[src/rtl/fixed_point_pkg.sv]
// Shared signed fixed-point format used across the perceptron datapath.
package fixed_point_pkg;
  localparam int SFP_W    = 16;
  localparam int SFP_FRAC = 8;

  typedef logic signed [SFP_W-1:0] sfp;

  localparam sfp SFP_ONE  = sfp'(1 <<< SFP_FRAC);
  localparam sfp SFP_ZERO = '0;

  function automatic sfp int_to_sfp(input int v);
    return sfp'(v <<< SFP_FRAC);
  endfunction
endpackage

[src/rtl/perceptron_pkg.sv]
// Types shared by the perceptron training/inference control blocks.
package perceptron_pkg;
  typedef enum logic [1:0] {
    IDLE    = 2'd0,
    PRESENT = 2'd1,
    HOLD    = 2'd2,
    INFER   = 2'd3
  } seq_state_e;
endpackage

[src/rtl/bit_synchronizer.sv]
// Multi-flop synchroniser for asynchronous board inputs, async-reset to zero.
module bit_synchronizer #(
  parameter int WIDTH  = 1,
  parameter int STAGES = 2
) (
  input  logic             clk,
  input  logic             rst,
  input  logic [WIDTH-1:0] async_bits,
  output logic [WIDTH-1:0] sync_bits
);

  logic [WIDTH-1:0] sync_q [STAGES];

  always_ff @(posedge clk or posedge rst) begin
    if (rst) begin
      for (int i = 0; i < STAGES; i++) sync_q[i] <= '0;
    end else begin
      sync_q[0] <= async_bits;
      for (int i = 1; i < STAGES; i++) sync_q[i] <= sync_q[i-1];
    end
  end

  assign sync_bits = sync_q[STAGES-1];

endmodule

[src/rtl/perceptron_train_sequencer.sv]
// Walks the binary truth table for NUM_EPOCHS epochs to train the perceptron
// core, then feeds synchronised board inputs for inference.
module perceptron_train_sequencer
  import fixed_point_pkg::*;
  import perceptron_pkg::*;
#(
  parameter int                          INPUT_UNITS   = 2,
  parameter int                          NUM_EPOCHS    = 10,
  parameter int                          SETTLE_CYCLES = 2,
  parameter logic [(2**INPUT_UNITS)-1:0] TARGET_MASK   = 4'b1000,
  parameter int                          SYNC_STAGES   = 2
) (
  input  logic                                  clk,
  input  logic                                  rst,
  input  logic                                  start,
  input  logic [INPUT_UNITS-1:0]                raw_in,
  output logic [INPUT_UNITS*SFP_W-1:0]          values,
  output logic [SFP_W-1:0]                      expected,
  output logic                                  training,
  output logic                                  sample_valid,
  output logic                                  done,
  output logic [$clog2(NUM_EPOCHS+1)-1:0]       epoch_count,
  output logic [(((2**INPUT_UNITS) > 1) ? $clog2(2**INPUT_UNITS) : 1)-1:0] sample_idx
);

  localparam int NUM_SAMPLES = 2**INPUT_UNITS;
  localparam int EW = $clog2(NUM_EPOCHS+1);
  localparam int IW = (NUM_SAMPLES > 1) ? $clog2(NUM_SAMPLES) : 1;
  localparam int HW = $clog2(SETTLE_CYCLES) + 1;

  localparam logic [IW-1:0] LAST_IDX   = IW'(NUM_SAMPLES-1);
  localparam logic [EW-1:0] LAST_EPOCH = EW'(NUM_EPOCHS-1);
  localparam logic [HW-1:0] HOLD_LOAD  = HW'(SETTLE_CYCLES-1);

  seq_state_e                   state, state_d;
  logic [IW-1:0]                idx_d;
  logic [EW-1:0]                epoch_d;
  logic [HW-1:0]                hold_cnt, hold_d;
  logic                         advance;
  logic [INPUT_UNITS-1:0]       raw_sync;

  logic [INPUT_UNITS*SFP_W-1:0] values_d;
  sfp                           expected_d;
  logic                         training_d;
  logic                         sample_valid_d;
  logic                         done_d;

  function automatic logic [INPUT_UNITS*SFP_W-1:0] encode_bits(input logic [INPUT_UNITS-1:0] b);
    logic [INPUT_UNITS*SFP_W-1:0] r;
    r = '0;
    for (int i = 0; i < INPUT_UNITS; i++) begin
      r[i*SFP_W +: SFP_W] = b[i] ? SFP_ONE : SFP_ZERO;
    end
    return r;
  endfunction

  bit_synchronizer #(
    .WIDTH (INPUT_UNITS),
    .STAGES(SYNC_STAGES)
  ) u_raw_sync (
    .clk       (clk),
    .rst       (rst),
    .async_bits(raw_in),
    .sync_bits (raw_sync)
  );

  always_ff @(posedge clk or posedge rst) begin
    if (rst) begin
      state        <= IDLE;
      sample_idx   <= '0;
      epoch_count  <= '0;
      hold_cnt     <= '0;
      values       <= '0;
      expected     <= '0;
      training     <= 1'b0;
      sample_valid <= 1'b0;
      done         <= 1'b0;
    end else begin
      state        <= state_d;
      sample_idx   <= idx_d;
      epoch_count  <= epoch_d;
      hold_cnt     <= hold_d;
      values       <= values_d;
      expected     <= expected_d;
      training     <= training_d;
      sample_valid <= sample_valid_d;
      done         <= done_d;
    end
  end

  // Terminal index/epoch are compared before incrementing, so counters never wrap.
  always_comb begin
    state_d = state;
    idx_d   = sample_idx;
    epoch_d = epoch_count;
    hold_d  = hold_cnt;
    advance = 1'b0;
    case (state)
      IDLE, INFER: begin
        if (start) begin
          state_d = PRESENT;
          idx_d   = '0;
          epoch_d = '0;
        end
      end
      PRESENT: begin
        if (HOLD_LOAD == '0) begin
          advance = 1'b1;
        end else begin
          state_d = HOLD;
          hold_d  = HOLD_LOAD;
        end
      end
      HOLD: begin
        hold_d = hold_cnt - 1'b1;
        if (hold_cnt <= HW'(1)) advance = 1'b1;
      end
      default: state_d = IDLE;
    endcase

    if (advance) begin
      if (sample_idx != LAST_IDX) begin
        idx_d   = sample_idx + 1'b1;
        state_d = PRESENT;
      end else begin
        idx_d   = '0;
        epoch_d = epoch_count + 1'b1;
        state_d = (epoch_count == LAST_EPOCH) ? INFER : PRESENT;
      end
    end
  end

  // Outputs are derived from the next state so they appear registered with it.
  always_comb begin
    values_d       = '0;
    expected_d     = SFP_ZERO;
    training_d     = 1'b0;
    sample_valid_d = 1'b0;
    done_d         = 1'b0;
    case (state_d)
      PRESENT, HOLD: begin
        training_d     = 1'b1;
        sample_valid_d = (state_d == PRESENT);
        values_d       = encode_bits(INPUT_UNITS'(idx_d));
        expected_d     = TARGET_MASK[idx_d] ? SFP_ONE : SFP_ZERO;
      end
      INFER: begin
        done_d   = 1'b1;
        values_d = encode_bits(raw_sync);
      end
      default: ;
    endcase
  end

endmodule

[config.mk]
export PLATFORM = ihp-sg13g2
export DESIGN_NAME = perceptron_train_sequencer
export DESIGN_NICKNAME = d
export VERILOG_FILES = /design/src/rtl/fixed_point_pkg.sv /design/src/rtl/perceptron_pkg.sv /design/src/rtl/bit_synchronizer.sv /design/src/rtl/perceptron_train_sequencer.sv
export SDC_FILE = /design/constraint.sdc
export NUM_CORES = 1
export LEC_CHECK = 0
export ABC_AREA = 0
export BUFFER_PORTS_ARGS = -buffer_cell sg13g2_buf_4
export CAP_MARGIN = 20
export CORE_MARGIN = 20
export CORE_UTILIZATION = 47
export CTS_CLUSTER_DIAMETER = 200
export CTS_CLUSTER_SIZE = 6
export DETAILED_ROUTE_END_ITERATION = 16
export PLACE_DENSITY = 0.83
export SYNTH_ARGS = -nofsm -noshare
export SYNTH_HDL_FRONTEND = slang
export SYNTH_SLANG_ARGS = --single-unit
[constraint.sdc]
create_clock -name clk -period 1.3 [get_ports clk]
set_clock_uncertainty 0.05 [all_clocks]
set_input_delay 0.26 -clock clk [delete_from_list [all_inputs] [get_ports clk]]
set_output_delay 0.26 -clock clk [all_outputs]
set_load 0.01 [all_outputs]
* Word level (Yosys, flattened, before mapping)
Cells that the tools add are included. W data, S select, Z words.
Cells by class: multiplexer cells 28, eq/ne operators 8, $add $sub $neg 3, bitwise operators 0, shift-type cells 0, multipliers 0, order comparisons 2, div/mod/pow operators 0, reduce and logical (&&, ||, !) cells 4
Operator list (number):
- $mux W9 | 6
- $pmux W25 S2 | 1
- $mux W2 | 8
- $mux W4 | 4
- $eq A2 B2 Y1 const B | 4
- $pmux W2 S2 | 2
- $mux W1 | 6
- $add A4 B1 Y4 const B | 1
- $eq A2 B1 Y1 const B | 2
- $eq A4 B4 Y1 const B | 1
- $reduce_or A2 Y1 | 2
- $lt A2 B3 Y1 const B | 1
- $add A2 B1 Y2 const B | 1
- $bmux W1 S2 | 1
- $le A2 B1 Y1 const B | 1
- $logic_not A2 Y1 | 1
- $ne A2 B2 Y1 const B | 1
- $reduce_bool A2 Y1 | 1
- $sub A2 B1 Y2 const B | 1
Storage, ports and cells: memory bits (read-only) 0, bits in writable memories 0, register bits after elaboration 65, word-level logic and storage cells 56, memories 0, latch bits 0

* Depth between registers and ports, before layout
Gate-level depths: netlist of the first run.
word-level depth 8, mapped depth 7, gate-level depth less buffers 6

* Cells and area by module
A second synthesis of the first run with hierarchy kept.
Second synthesis, totals: cell total of the unflattened synthesis 130, area total of the unflattened synthesis 1966.7 µm²
Modules (own cells, without submodules):
- perceptron_train_sequencer | times used 1, cells an instance 123, seq. area each 783.8 µm², area an instance 1749.0 µm²
- bit_synchronizer | times used 1, cells an instance 7, seq. area each 196.0 µm², area an instance 217.7 µm²

* Least setup slack after synthesis of the first run
OpenSTA, ideal clock, no wires.
path type flip-flop to flip-flop, start register state[1], end register values[24], slack 0.243 ns, required time 1.133 ns, period minus slack after synthesis 1.057 ns, cell stages (with the launch flop) 6, arrival time 0.890 ns, setup time 0.117 ns, path through dfrbpq_1 > nor2b_2 > a221oi_1 > o21ai_1 > mux2_1 > a21o_1
RTL lines:
- from (decl) | line perceptron_train_sequencer.sv:35 | seq_state_e state, state_d;
- from (signal assigned) | line perceptron_train_sequencer.sv:79 | state <= state_d;
- $eq A2 B2 Y1 or $logic_not A2 Y1 (tied branches) | line perceptron_train_sequencer.sv:98 | case (state)
- $reduce_or A2 Y1 | line perceptron_train_sequencer.sv:98
- $mux W2 | line perceptron_train_sequencer.sv:98
- $mux W2 (*) | line perceptron_train_sequencer.sv:121 | if (advance) begin
- via idx_d[1] | line perceptron_train_sequencer.sv:36 | logic [IW-1:0] idx_d;
- $mux W9 (*) | line perceptron_train_sequencer.sv:52 | r[i*SFP_W +: SFP_W] = b[i] ? SFP_ONE : SFP_ZERO;
- $pmux W25 S2 (*) | line perceptron_train_sequencer.sv:140 | case (state_d)
- via values_d[24] | line perceptron_train_sequencer.sv:42 | logic [INPUT_UNITS*SFP_W-1:0] values_d;
- to (signal assigned) | line perceptron_train_sequencer.sv:83 | values <= values_d;
- to (decl) | line perceptron_train_sequencer.sv:17 | output logic [INPUT_UNITS*SFP_W-1:0] values,
The timed path passes the listed nets; every way through them passes the cells marked *. A chain may end at the register's enable or synchronous reset.

* Worst setup path in the final report of the first run
Same ends and word-level chain as after synthesis.

==> results by group, run 1 <==
Power and ir drop
  – PD cells: 832 mW/mm^2
  – Sequential power share: 0.601
  – Tot Pwr: 1860 uW
  – Peak supply drop: 0.00339 V
  – Int Power: 1380 uW
  – Pleak: 0.116 uW
  – Comb pwr share: 0.294
  – Net switching power: 478 uW
  – Sw Ratio: 0.257
  – Clock power frac: 0.106

Clock tree
  – Skew-Pair Late Insertion Delay: 0.18 ns
  – Clk buf depth: 2
  – CTS Sinks: 20
  – Clk slew on worst S/H paths: 0.06 ns
  – CTS tree: built
  – H-tree depth: 2
  – # hold bufs at CTS: 0
  – Clock root buffer: buf_2
  – CTS Buf Count: 5

Detailed routing
  – Post-route ant nets: 0
  – Metal2 wire length: 1750 um
  – 1st-iter DRT viols: 53
  – DR WL/cell: 23.8 um
  – Total Wirelength: 3620 um
  – Vias: 724
  – # DRC: 0
  – WL Metal4: 105 um
  – Metal3 routed WL: 1760 um
  – Drt pass-1 iters: 4
  – Vias per cell: 4.76

Synth
  – Synth cell types: 26
  – Syn Inst Count: 128
  – Avg Inst Size Synth: 15.5 sq um
  – Syn Std Cell Area: 0.00199 sq mm
  – Yosys Warn Count: 1
  – Sequential cell area fraction in the yosys report: 0.492
  – Seq cells post-synth: 20

Floorplanning
  – Num ports: 62
  – Placeable Area: 0.00392 sq mm
  – Die width: 105 um
  – Tap cells: 0
  – DIE AREA: 0.0110 sq mm
  – Die H: 105 um
  – Rows: 16
  – Starting Density: 0.508

STA
  – Fmax: 856 MHz
  – Final worst path period share: 0.899
  – Final setup TNS: 0 ns
  – Rel. slew slack: 0.910
  – Fin worst setup slack: 0.132 ns
  – Min cycle time layout: 1.17 ns
  – Final slew viol count: 0
  – Final setup violation count: 0
  – Final Hold Viols: 0
  – RSZ-0062 raised after global routing: no
  – Tightest Pin Transition: 0.226 ns
  – Max-fanout violation count: 0

Cells and area
  – Layout area overhead: 12.4%
  – Sequential cell area: 982 sq um
  – Share of post-route cells with drive strength above 1: 0.171
  – Fin cells: 152
  – Layout Utilization: 0.571
  – Nets@finish: 159
  – Fillers: 211
  – Leading cell type in the layout, fill and taps excluded: tielo
  – Footprint of the multi-input gates: 562 sq um
  – Antenna diodes: 0
  – Most frequent cells in the layout: tielo, dfrbpq_1, buf_4

Critical path
  – WP data arrival: 1.19 ns
  – Worst path required time: 1.32 ns
  – CP Capture Type: register
  – Crit path max fanout: 8
  – Worst R2R Path Depth: 6
  – Crit Path Category: reg -> reg
  – Critical Path Source Type: register

Global route
  – Congestion Overflow GR: 0
  – First-pass GRT wire length: 5440 um
  – Largest net degree at the start of global routing: 9
  – Total track usage: 0.0486
  – Via count of the first global-routing pass: 774
  – Initial antenna violation count: 0

Min path
  – Hold WC Path Type: in -> reg
  – Min-Delay Path Depth: 1

Place
  – Dpl hpwl: 3040 um
  – PortBufs: 16
  – GP Congestion: 0.605
  – Inst Count DP: 147
  – DP Worst Slack: 0.0959 ns

Status
  – Status: complete, no violations

Flow run
  – Max Cap Viol: 0
-- power groups by stage --
stage	combinational (uW)	clock, uW	sequential, uW
3_5_place_dp	540	0	1130
2_1_floorplan	413	0	1130
6_report	547	197	1120
4_1_cts	546	205	1110
5_1_grt	614	229	1130
3_3_place_gp	523	0	1130
-- state kept, by name, summed over array words and instances (netlist names), 2 cells and up --
register	count
u_raw_sync.sync_q	2
values	2
sample_idx	2
epoch_count	4
state	2
u_raw_sync.sync_bits	2
hold_cnt	2
-- kinds of logic (layout without fill, tap and decap cells) --
logic type      Yosys count  after routing  share of synthesized area
flops                    20             20                      0.492
buf+inv                  55             35                      0.222
simple gates             34             34                      0.168
xor+xnor                  3              3                     0.0219
other cells               1             45                    0.00365
mux                       3              3                     0.0273
compound gates           12             12                     0.0656
-- path summary, 6_finish.rpt --
| path | startpoint | to | slack (ns) |
|---|---|---|---|
| worst max-delay path | state[1]$_DFF_PP0_ | values[24]$_DFF_PP0_ | 0.13 |
| worst min-delay path | raw_in[1] | u_raw_sync.sync_q[3]$_DFF_PP0_ | 0.11 |
| worst max register to register | state[1]$_DFF_PP0_ | values[24]$_DFF_PP0_ | 0.13 |
| worst min register to register | u_raw_sync.sync_q[3]$_DFF_PP0_ | u_raw_sync.sync_bits[1]$_DFF_PP0_ | 0.15 |
| max in group asynchronous | rst | sample_idx[0]$_DFF_PP0_ | 0.64 |
| min in group asynchronous | rst | u_raw_sync.sync_bits[1]$_DFF_PP0_ | 0.28 |
-- worst max-delay path, cell delays in order (launching register included) --
cell and delay, ns:
dfrbpq_2 0.24, nor2b_2 0.15, buf_1 0.15, nand3_1 0.10, o21ai_1 0.12, mux2_1 0.15, a21o_1 0.10
-- cell type report --
class	count	share of cell area
sequential	20	0.439
inverter	8	0.0203
multi-input combinational	52	0.251
clock buffer	5	0.0203
tie	45	0.146
timing repair buffer	22	0.123
-- cells in the mapped netlist --
cell type,number,area (sq um)
a21oi_1,2,18.1
and3_1,3,38.1
nor2b_2,2,25.4
a21o_1,1,12.7
buf_16,1,45.4
and2_1,2,18.1
a22oi_1,1,10.8
tielo,1,7.26
nand4_1,1,10.9
nor2_1,4,29.0
buf_8,1,23.6
nor2b_1,4,36.3
inv_2,1,7.26
a221oi_1,3,43.5
xnor2_1,3,43.5
buf_1,45,327
dfrbpq_1,20,980
nor3_1,1,9.07
inv_1,7,38.1
nor4_2,1,21.8
nand3b_1,3,38.1
o21ai_1,5,45.4
mux2_1,3,54.4
nand3_1,4,36.3
nand2b_1,3,27.2
nand2_1,6,43.5
-- through the flow --
step / cell area (sq um) / hold slack (ns)
after floorplan: 2310 / 0.134
after global placement: 2190 / 0.134
after detailed placement: 2190 / 0.134
after CTS: 2240 / 0.0973
after global routing: 2240 / 0.0791
final: 2240 / 0.105
-- per-layer routing --
| metal | share of wire | track usage | vias up |
|---|---|---|---|
| Metal4 | 0.029 | 0 | 0 |
| Metal3 | 0.49 | 0.0844 | 27 |
| Metal2 | 0.48 | 0.113 | 308 |
| Metal5 | 0 | 0 | - |
| Metal1 | - | - | 389 |
-- repair_timing --
item / CTS / global route
setup buffers: 0 / 0
setup endpoints to repair: 0 / 1
gates resized for setup: 0 / 1
Power figures use the tool's default switching activity.
==> run 2, diff against run 1 <==
- BUFFER_PORTS_ARGS: -buffer_cell sg13g2_buf_4 -> -buffer_cell sg13g2_buf_2
==> results by group, run 2 (synthesis gave the netlist of run 1 again) <==
STA
  – Fin worst setup slack: 0.123 ns
  – Worst hold margin: 0.109 ns
  – Tightest Pin Transition: 0.216 ns
  – Final setup TNS: 0 ns
  – Min cycle time layout: 1.18 ns
  – Rel. slew slack: 0.914
  – Final Hold Viols: 0
  – Max-fanout violation count: 0
  – Fmax: 849 MHz
  – Final worst path period share: 0.906
  – Final setup violation count: 0
  – RSZ-0062 raised after global routing: no
  – Final slew viol count: 0

Cells and area
  – Footprint of the multi-input gates: 562 sq um
  – Max FFs per register: 4
  – Antenna diodes: 0
  – Fillers: 212
  – Most frequent cells in the layout: tielo, buf_2, dfrbpq_1
  – Post-route cell area: 0.00215 sq mm
  – Leading cell type in the layout, fill and taps excluded: tielo
  – Nets@finish: 159
  – Share of post-route cells with drive strength above 1: 0.171
  – Layout area overhead: 8.02%
  – Sequential cell area: 982 sq um
  – Top reg by flops: epoch_count

Critical path
  – Crit path max-delay cell type: dfrbpq_2
  – Crit path max fanout: 8
  – Worst path required time: 1.32 ns
  – WP data arrival: 1.20 ns
  – Worst path cell trace: nor2b_2 -> buf_1 -> nand3_1 -> o21ai_1 -> mux2_1 -> a21o_1
  – CP Capture Type: register
  – Crit Path Category: reg -> reg
  – Critical Path Source Type: register
  – Worst path max stage delay: 0.24 ns

Floorplanning
  – DIE AREA: 0.0110 sq mm
  – Placeable Area: 0.00392 sq mm
  – Die H: 105 um
  – Rows: 16
  – Tap cells: 0
  – Die width: 105 um
  – Num ports: 62
  – Starting Density: 0.508

Detailed routing
  – Vias per cell: 4.75
  – DR WL/cell: 23.5 um
  – # DRC: 0
  – Drt pass-1 iters: 4
  – Post-route ant nets: 0
  – Vias: 722
  – Total Wirelength: 3570 um
  – 1st-iter DRT viols: 11

Power and ir drop
  – Tot Pwr: 1810 uW
  – Peak supply drop: 0.00790 V
  – PD cells: 844 mW/mm^2
  – Pleak: 0.121 uW

Place
  – GP Congestion: 0.603
  – DP Worst Slack: 0.107 ns
  – Dpl hpwl: 2950 um
  – PortBufs: 16
  – DP Area: 0.00210 sq mm

Clock tree
  – Clock root buffer: buf_2
  – H-tree depth: 2
  – CTS Sinks: 20
  – Clk slew on worst S/H paths: 0.05 ns
  – # hold bufs at CTS: 0
  – CTS Buf Count: 5
  – Skew-Pair Late Insertion Delay: 0.19 ns
  – Clk buf depth: 2
  – CTS tree: built

Global route
  – Via count of the first global-routing pass: 788
  – Largest net degree at the start of global routing: 9
  – Total track usage: 0.0470
  – Initial antenna violation count: 0
  – Congestion Overflow GR: 0
  – First-pass GRT wire length: 5240 um

Min path
  – Hold WC Path Type: in -> reg

Status
  – Status: complete, no violations

Flow run
  – Max Cap Viol: 0
-- run 2: changes by cell type in the layout (fill, tap and decap cells not counted) --
cell | previous run | this run
buf_4 | 16 | 0
buf_2 | 5 | 21
-- run 2: worst paths after layout --
| kind | slack [ns] | cells after the start | from | endpoint |
|---|---|---|---|---|
| worst max-delay path | 0.12 | 6 | state[1]$_DFF_PP0_ | values[24]$_DFF_PP0_ |
| worst min-delay path | 0.11 | 1 | raw_in[1] | u_raw_sync.sync_q[3]$_DFF_PP0_ |
| worst max register to register | 0.12 | 6 | state[1]$_DFF_PP0_ | values[24]$_DFF_PP0_ |
| worst min register to register | 0.15 | 0 | u_raw_sync.sync_q[3]$_DFF_PP0_ | u_raw_sync.sync_bits[1]$_DFF_PP0_ |
| max in group asynchronous | 0.58 | 3 | rst | expected[8]$_DFF_PP0_ |
| min in group asynchronous | 0.34 | 2 | rst | state[1]$_DFF_PP0_ |
-- run 2: power by group --
part | switching (uW) | internal (uW)
Sequential | 71.8 | 1040
Clock | 119 | 76.3
Combinational | 280 | 223
Total | 470 | 1340
-- run 2: metal layers --
metal	GRT usage	routed length (um)	vias up
Metal1	-	-	392
Metal2	0.108	1780	326
Metal3	0.0830	1780	4
Metal4	0	3	0
Metal5	0	0	-
-- run 2: worst max-delay path: cells and delay by family, from the launching register on --
family                 cells  cell delay [ns]
AOI/OAI and AO/OA          2             0.21
buffers and inverters      1             0.15
DFF                        1             0.24
muxes                      1             0.15
and+or+nand+nor            2             0.26
-- run 2: cell type report --
class                   instances  area share
clock buffers                   5      0.0211
inverters                       8      0.0211
multi-input cells              52       0.262
flip-flops and latches         20       0.457
tie cells                      45       0.152
repair buffers                 22      0.0878
-- run 2: repair_timing --
action	4_1_cts	5_1_grt
endpoints found under the setup margin	0	2
setup buffers	0	0
resized for setup	0	1
hold endpoints to repair	0	0
-- run 2: through the flow --
stage                     utilization  instances
after floorplan                     -        172
after global placement          0.537        147
after detailed placement        0.537        147
after CTS                       0.548        152
after global routing            0.549        152
final                           0.549        152
==> run 3, diff against run 2 <==
- clock period: 1.3 -> 1.35 ns (I/O delays scaled with it)
==> results by group, run 3 (synthesis gave the netlist of run 1 again) <==
Global route
  – First-pass GRT wire length: 5350 um
  – Total track usage: 0.0468
  – Initial antenna violation count: 0
  – Congestion Overflow GR: 0
  – Via count of the first global-routing pass: 787
  – Largest net degree at the start of global routing: 9

Critical path
  – WP data arrival: 1.24 ns
  – Worst path cell trace: nor2b_2 -> buf_1 -> nand3_1 -> o21ai_1 -> mux2_1 -> a21o_1
  – Top delay family on crit path: simple AND/OR/NAND/NOR gates
  – Crit path max-delay cell type: dfrbpq_1
  – CP Capture Type: register
  – Worst path required time: 1.37 ns
  – Crit Path Category: reg -> reg
  – Buffer and inverter count on the worst path: 1
  – Critical Path Source Type: register
  – Crit path max fanout: 8
  – Worst path max stage delay: 0.27 ns

STA
  – Rel. slew slack: 0.915
  – RSZ-0062 raised after global routing: no
  – Max-fanout violation count: 0
  – Min cycle time layout: 1.23 ns
  – Final slew viol count: 0
  – Final setup violation count: 0
  – Final Hold Viols: 0
  – Final setup TNS: 0 ns
  – Tightest Pin Transition: 0.213 ns
  – Fmax: 815 MHz
  – Final worst path period share: 0.909

Detailed routing
  – DR WL/cell: 23.8 um
  – Metal3 routed WL: 1710 um
  – WL Metal4: 95 um
  – Vias per cell: 4.79
  – Total Wirelength: 3620 um
  – Metal2 wire length: 1820 um
  – Drt pass-1 iters: 4
  – Vias: 728
  – 1st-iter DRT viols: 18
  – # DRC: 0
  – Post-route ant nets: 0

Power and ir drop
  – Int Power: 1290 uW
  – Clock power frac: 0.104
  – Tot Pwr: 1740 uW
  – Peak supply drop: 0.00441 V
  – Net switching power: 448 uW
  – Sw Ratio: 0.257
  – Pleak: 0.118 uW
  – Comb pwr share: 0.278
  – Sequential power share: 0.618
  – PD cells: 810 mW/mm^2

Clock tree
  – CTS Sinks: 20
  – Clk buf depth: 2
  – # hold bufs at CTS: 0
  – Skew-Pair Late Insertion Delay: 0.18 ns
  – CTS resizes: 0
  – CTS Buf Count: 5
  – Clock root buffer: buf_2
  – Clk slew on worst S/H paths: 0.05 ns
  – H-tree depth: 2
  – Postcts setup bufs: 0
  – CTS tree: built

Floorplanning
  – Starting Density: 0.508
  – Tap cells: 0
  – Placeable Area: 0.00392 sq mm
  – Num ports: 62
  – Rows: 16
  – Die H: 105 um
  – Die width: 105 um
  – DIE AREA: 0.0110 sq mm

Cells and area
  – Layout area overhead: 7.93%
  – Layout Utilization: 0.548
  – Nets@finish: 159
  – Most frequent cells in the layout: tielo, buf_2, dfrbpq_1
  – Antenna diodes: 0
  – Leading cell type in the layout, fill and taps excluded: tielo
  – Top reg by flops: epoch_count
  – Share of post-route cells with drive strength above 1: 0.164
  – Max FFs per register: 4
  – Fin cells: 152

Place
  – GP Congestion: 0.603
  – Dpl hpwl: 3110 um
  – Inst Count DP: 147
  – PortBufs: 16

Min path
  – Hold WC Path Type: in -> reg

Flow run
  – Max Cap Viol: 0

Status
  – Status: complete, no violations
[run 3: changes by cell type in the layout (fill, tap and decap cells not counted)]
cell	before	now
dfrbpq_1	19	20
dfrbpq_2	1	0
[run 3: power groups by stage]
stage               Clock [uW]  Combinational (uW)  Sequential, uW
floorplan                    0                 398            1090
global placement             0                 463            1080
detailed placement           0                 483            1080
CTS                        188                 485            1070
global route               208                 544            1080
finish                     181                 484            1070
[run 3: metal layers]
| layer | vias up | GRT usage | part of all wire |
|---|---|---|---|
| Metal5 | - | 0 | 0 |
| Metal4 | 0 | 0 | 0.026 |
| Metal3 | 26 | 0.0797 | 0.47 |
| Metal2 | 311 | 0.111 | 0.50 |
| Metal1 | 391 | - | - |
[run 3: final cells by class]
cell class              instances  area (sq um)
fillers                       222          1770
flip-flops and latches         20           980
multi-input cells              52           562
tie cells                      45           327
repair buffers                 22           189
clock buffers                   5          45.4
inverters                       8          45.4
[run 3: stage by stage]
stage | area [sq um] | setup WS (ns) | hold WS, ns
detailed placement | 2100 | 0.129 | 0.134
global placement | 2100 | 0.183 | 0.135
finish | 2150 | 0.123 | 0.125
global route | 2150 | 0.0594 | 0.0976
floorplan | 2310 | 0.293 | 0.134
CTS | 2150 | 0.132 | 0.116
[run 3: worst paths after layout]
check / startpoint / to / slack, ns / depth (start not counted)
setup / recovery: state[1]$_DFF_PP0_ / values[24]$_DFF_PP0_ / 0.12 / 6
hold / removal: raw_in[0] / u_raw_sync.sync_q[2]$_DFF_PP0_ / 0.12 / 1
setup reg to reg: state[1]$_DFF_PP0_ / values[24]$_DFF_PP0_ / 0.12 / 6
hold reg to reg: u_raw_sync.sync_q[3]$_DFF_PP0_ / u_raw_sync.sync_bits[1]$_DFF_PP0_ / 0.15 / 0
max in group asynchronous: rst / training$_DFF_PP0_ / 0.60 / 3
min in group asynchronous: rst / sample_idx[1]$_DFF_PP0_ / 0.37 / 2
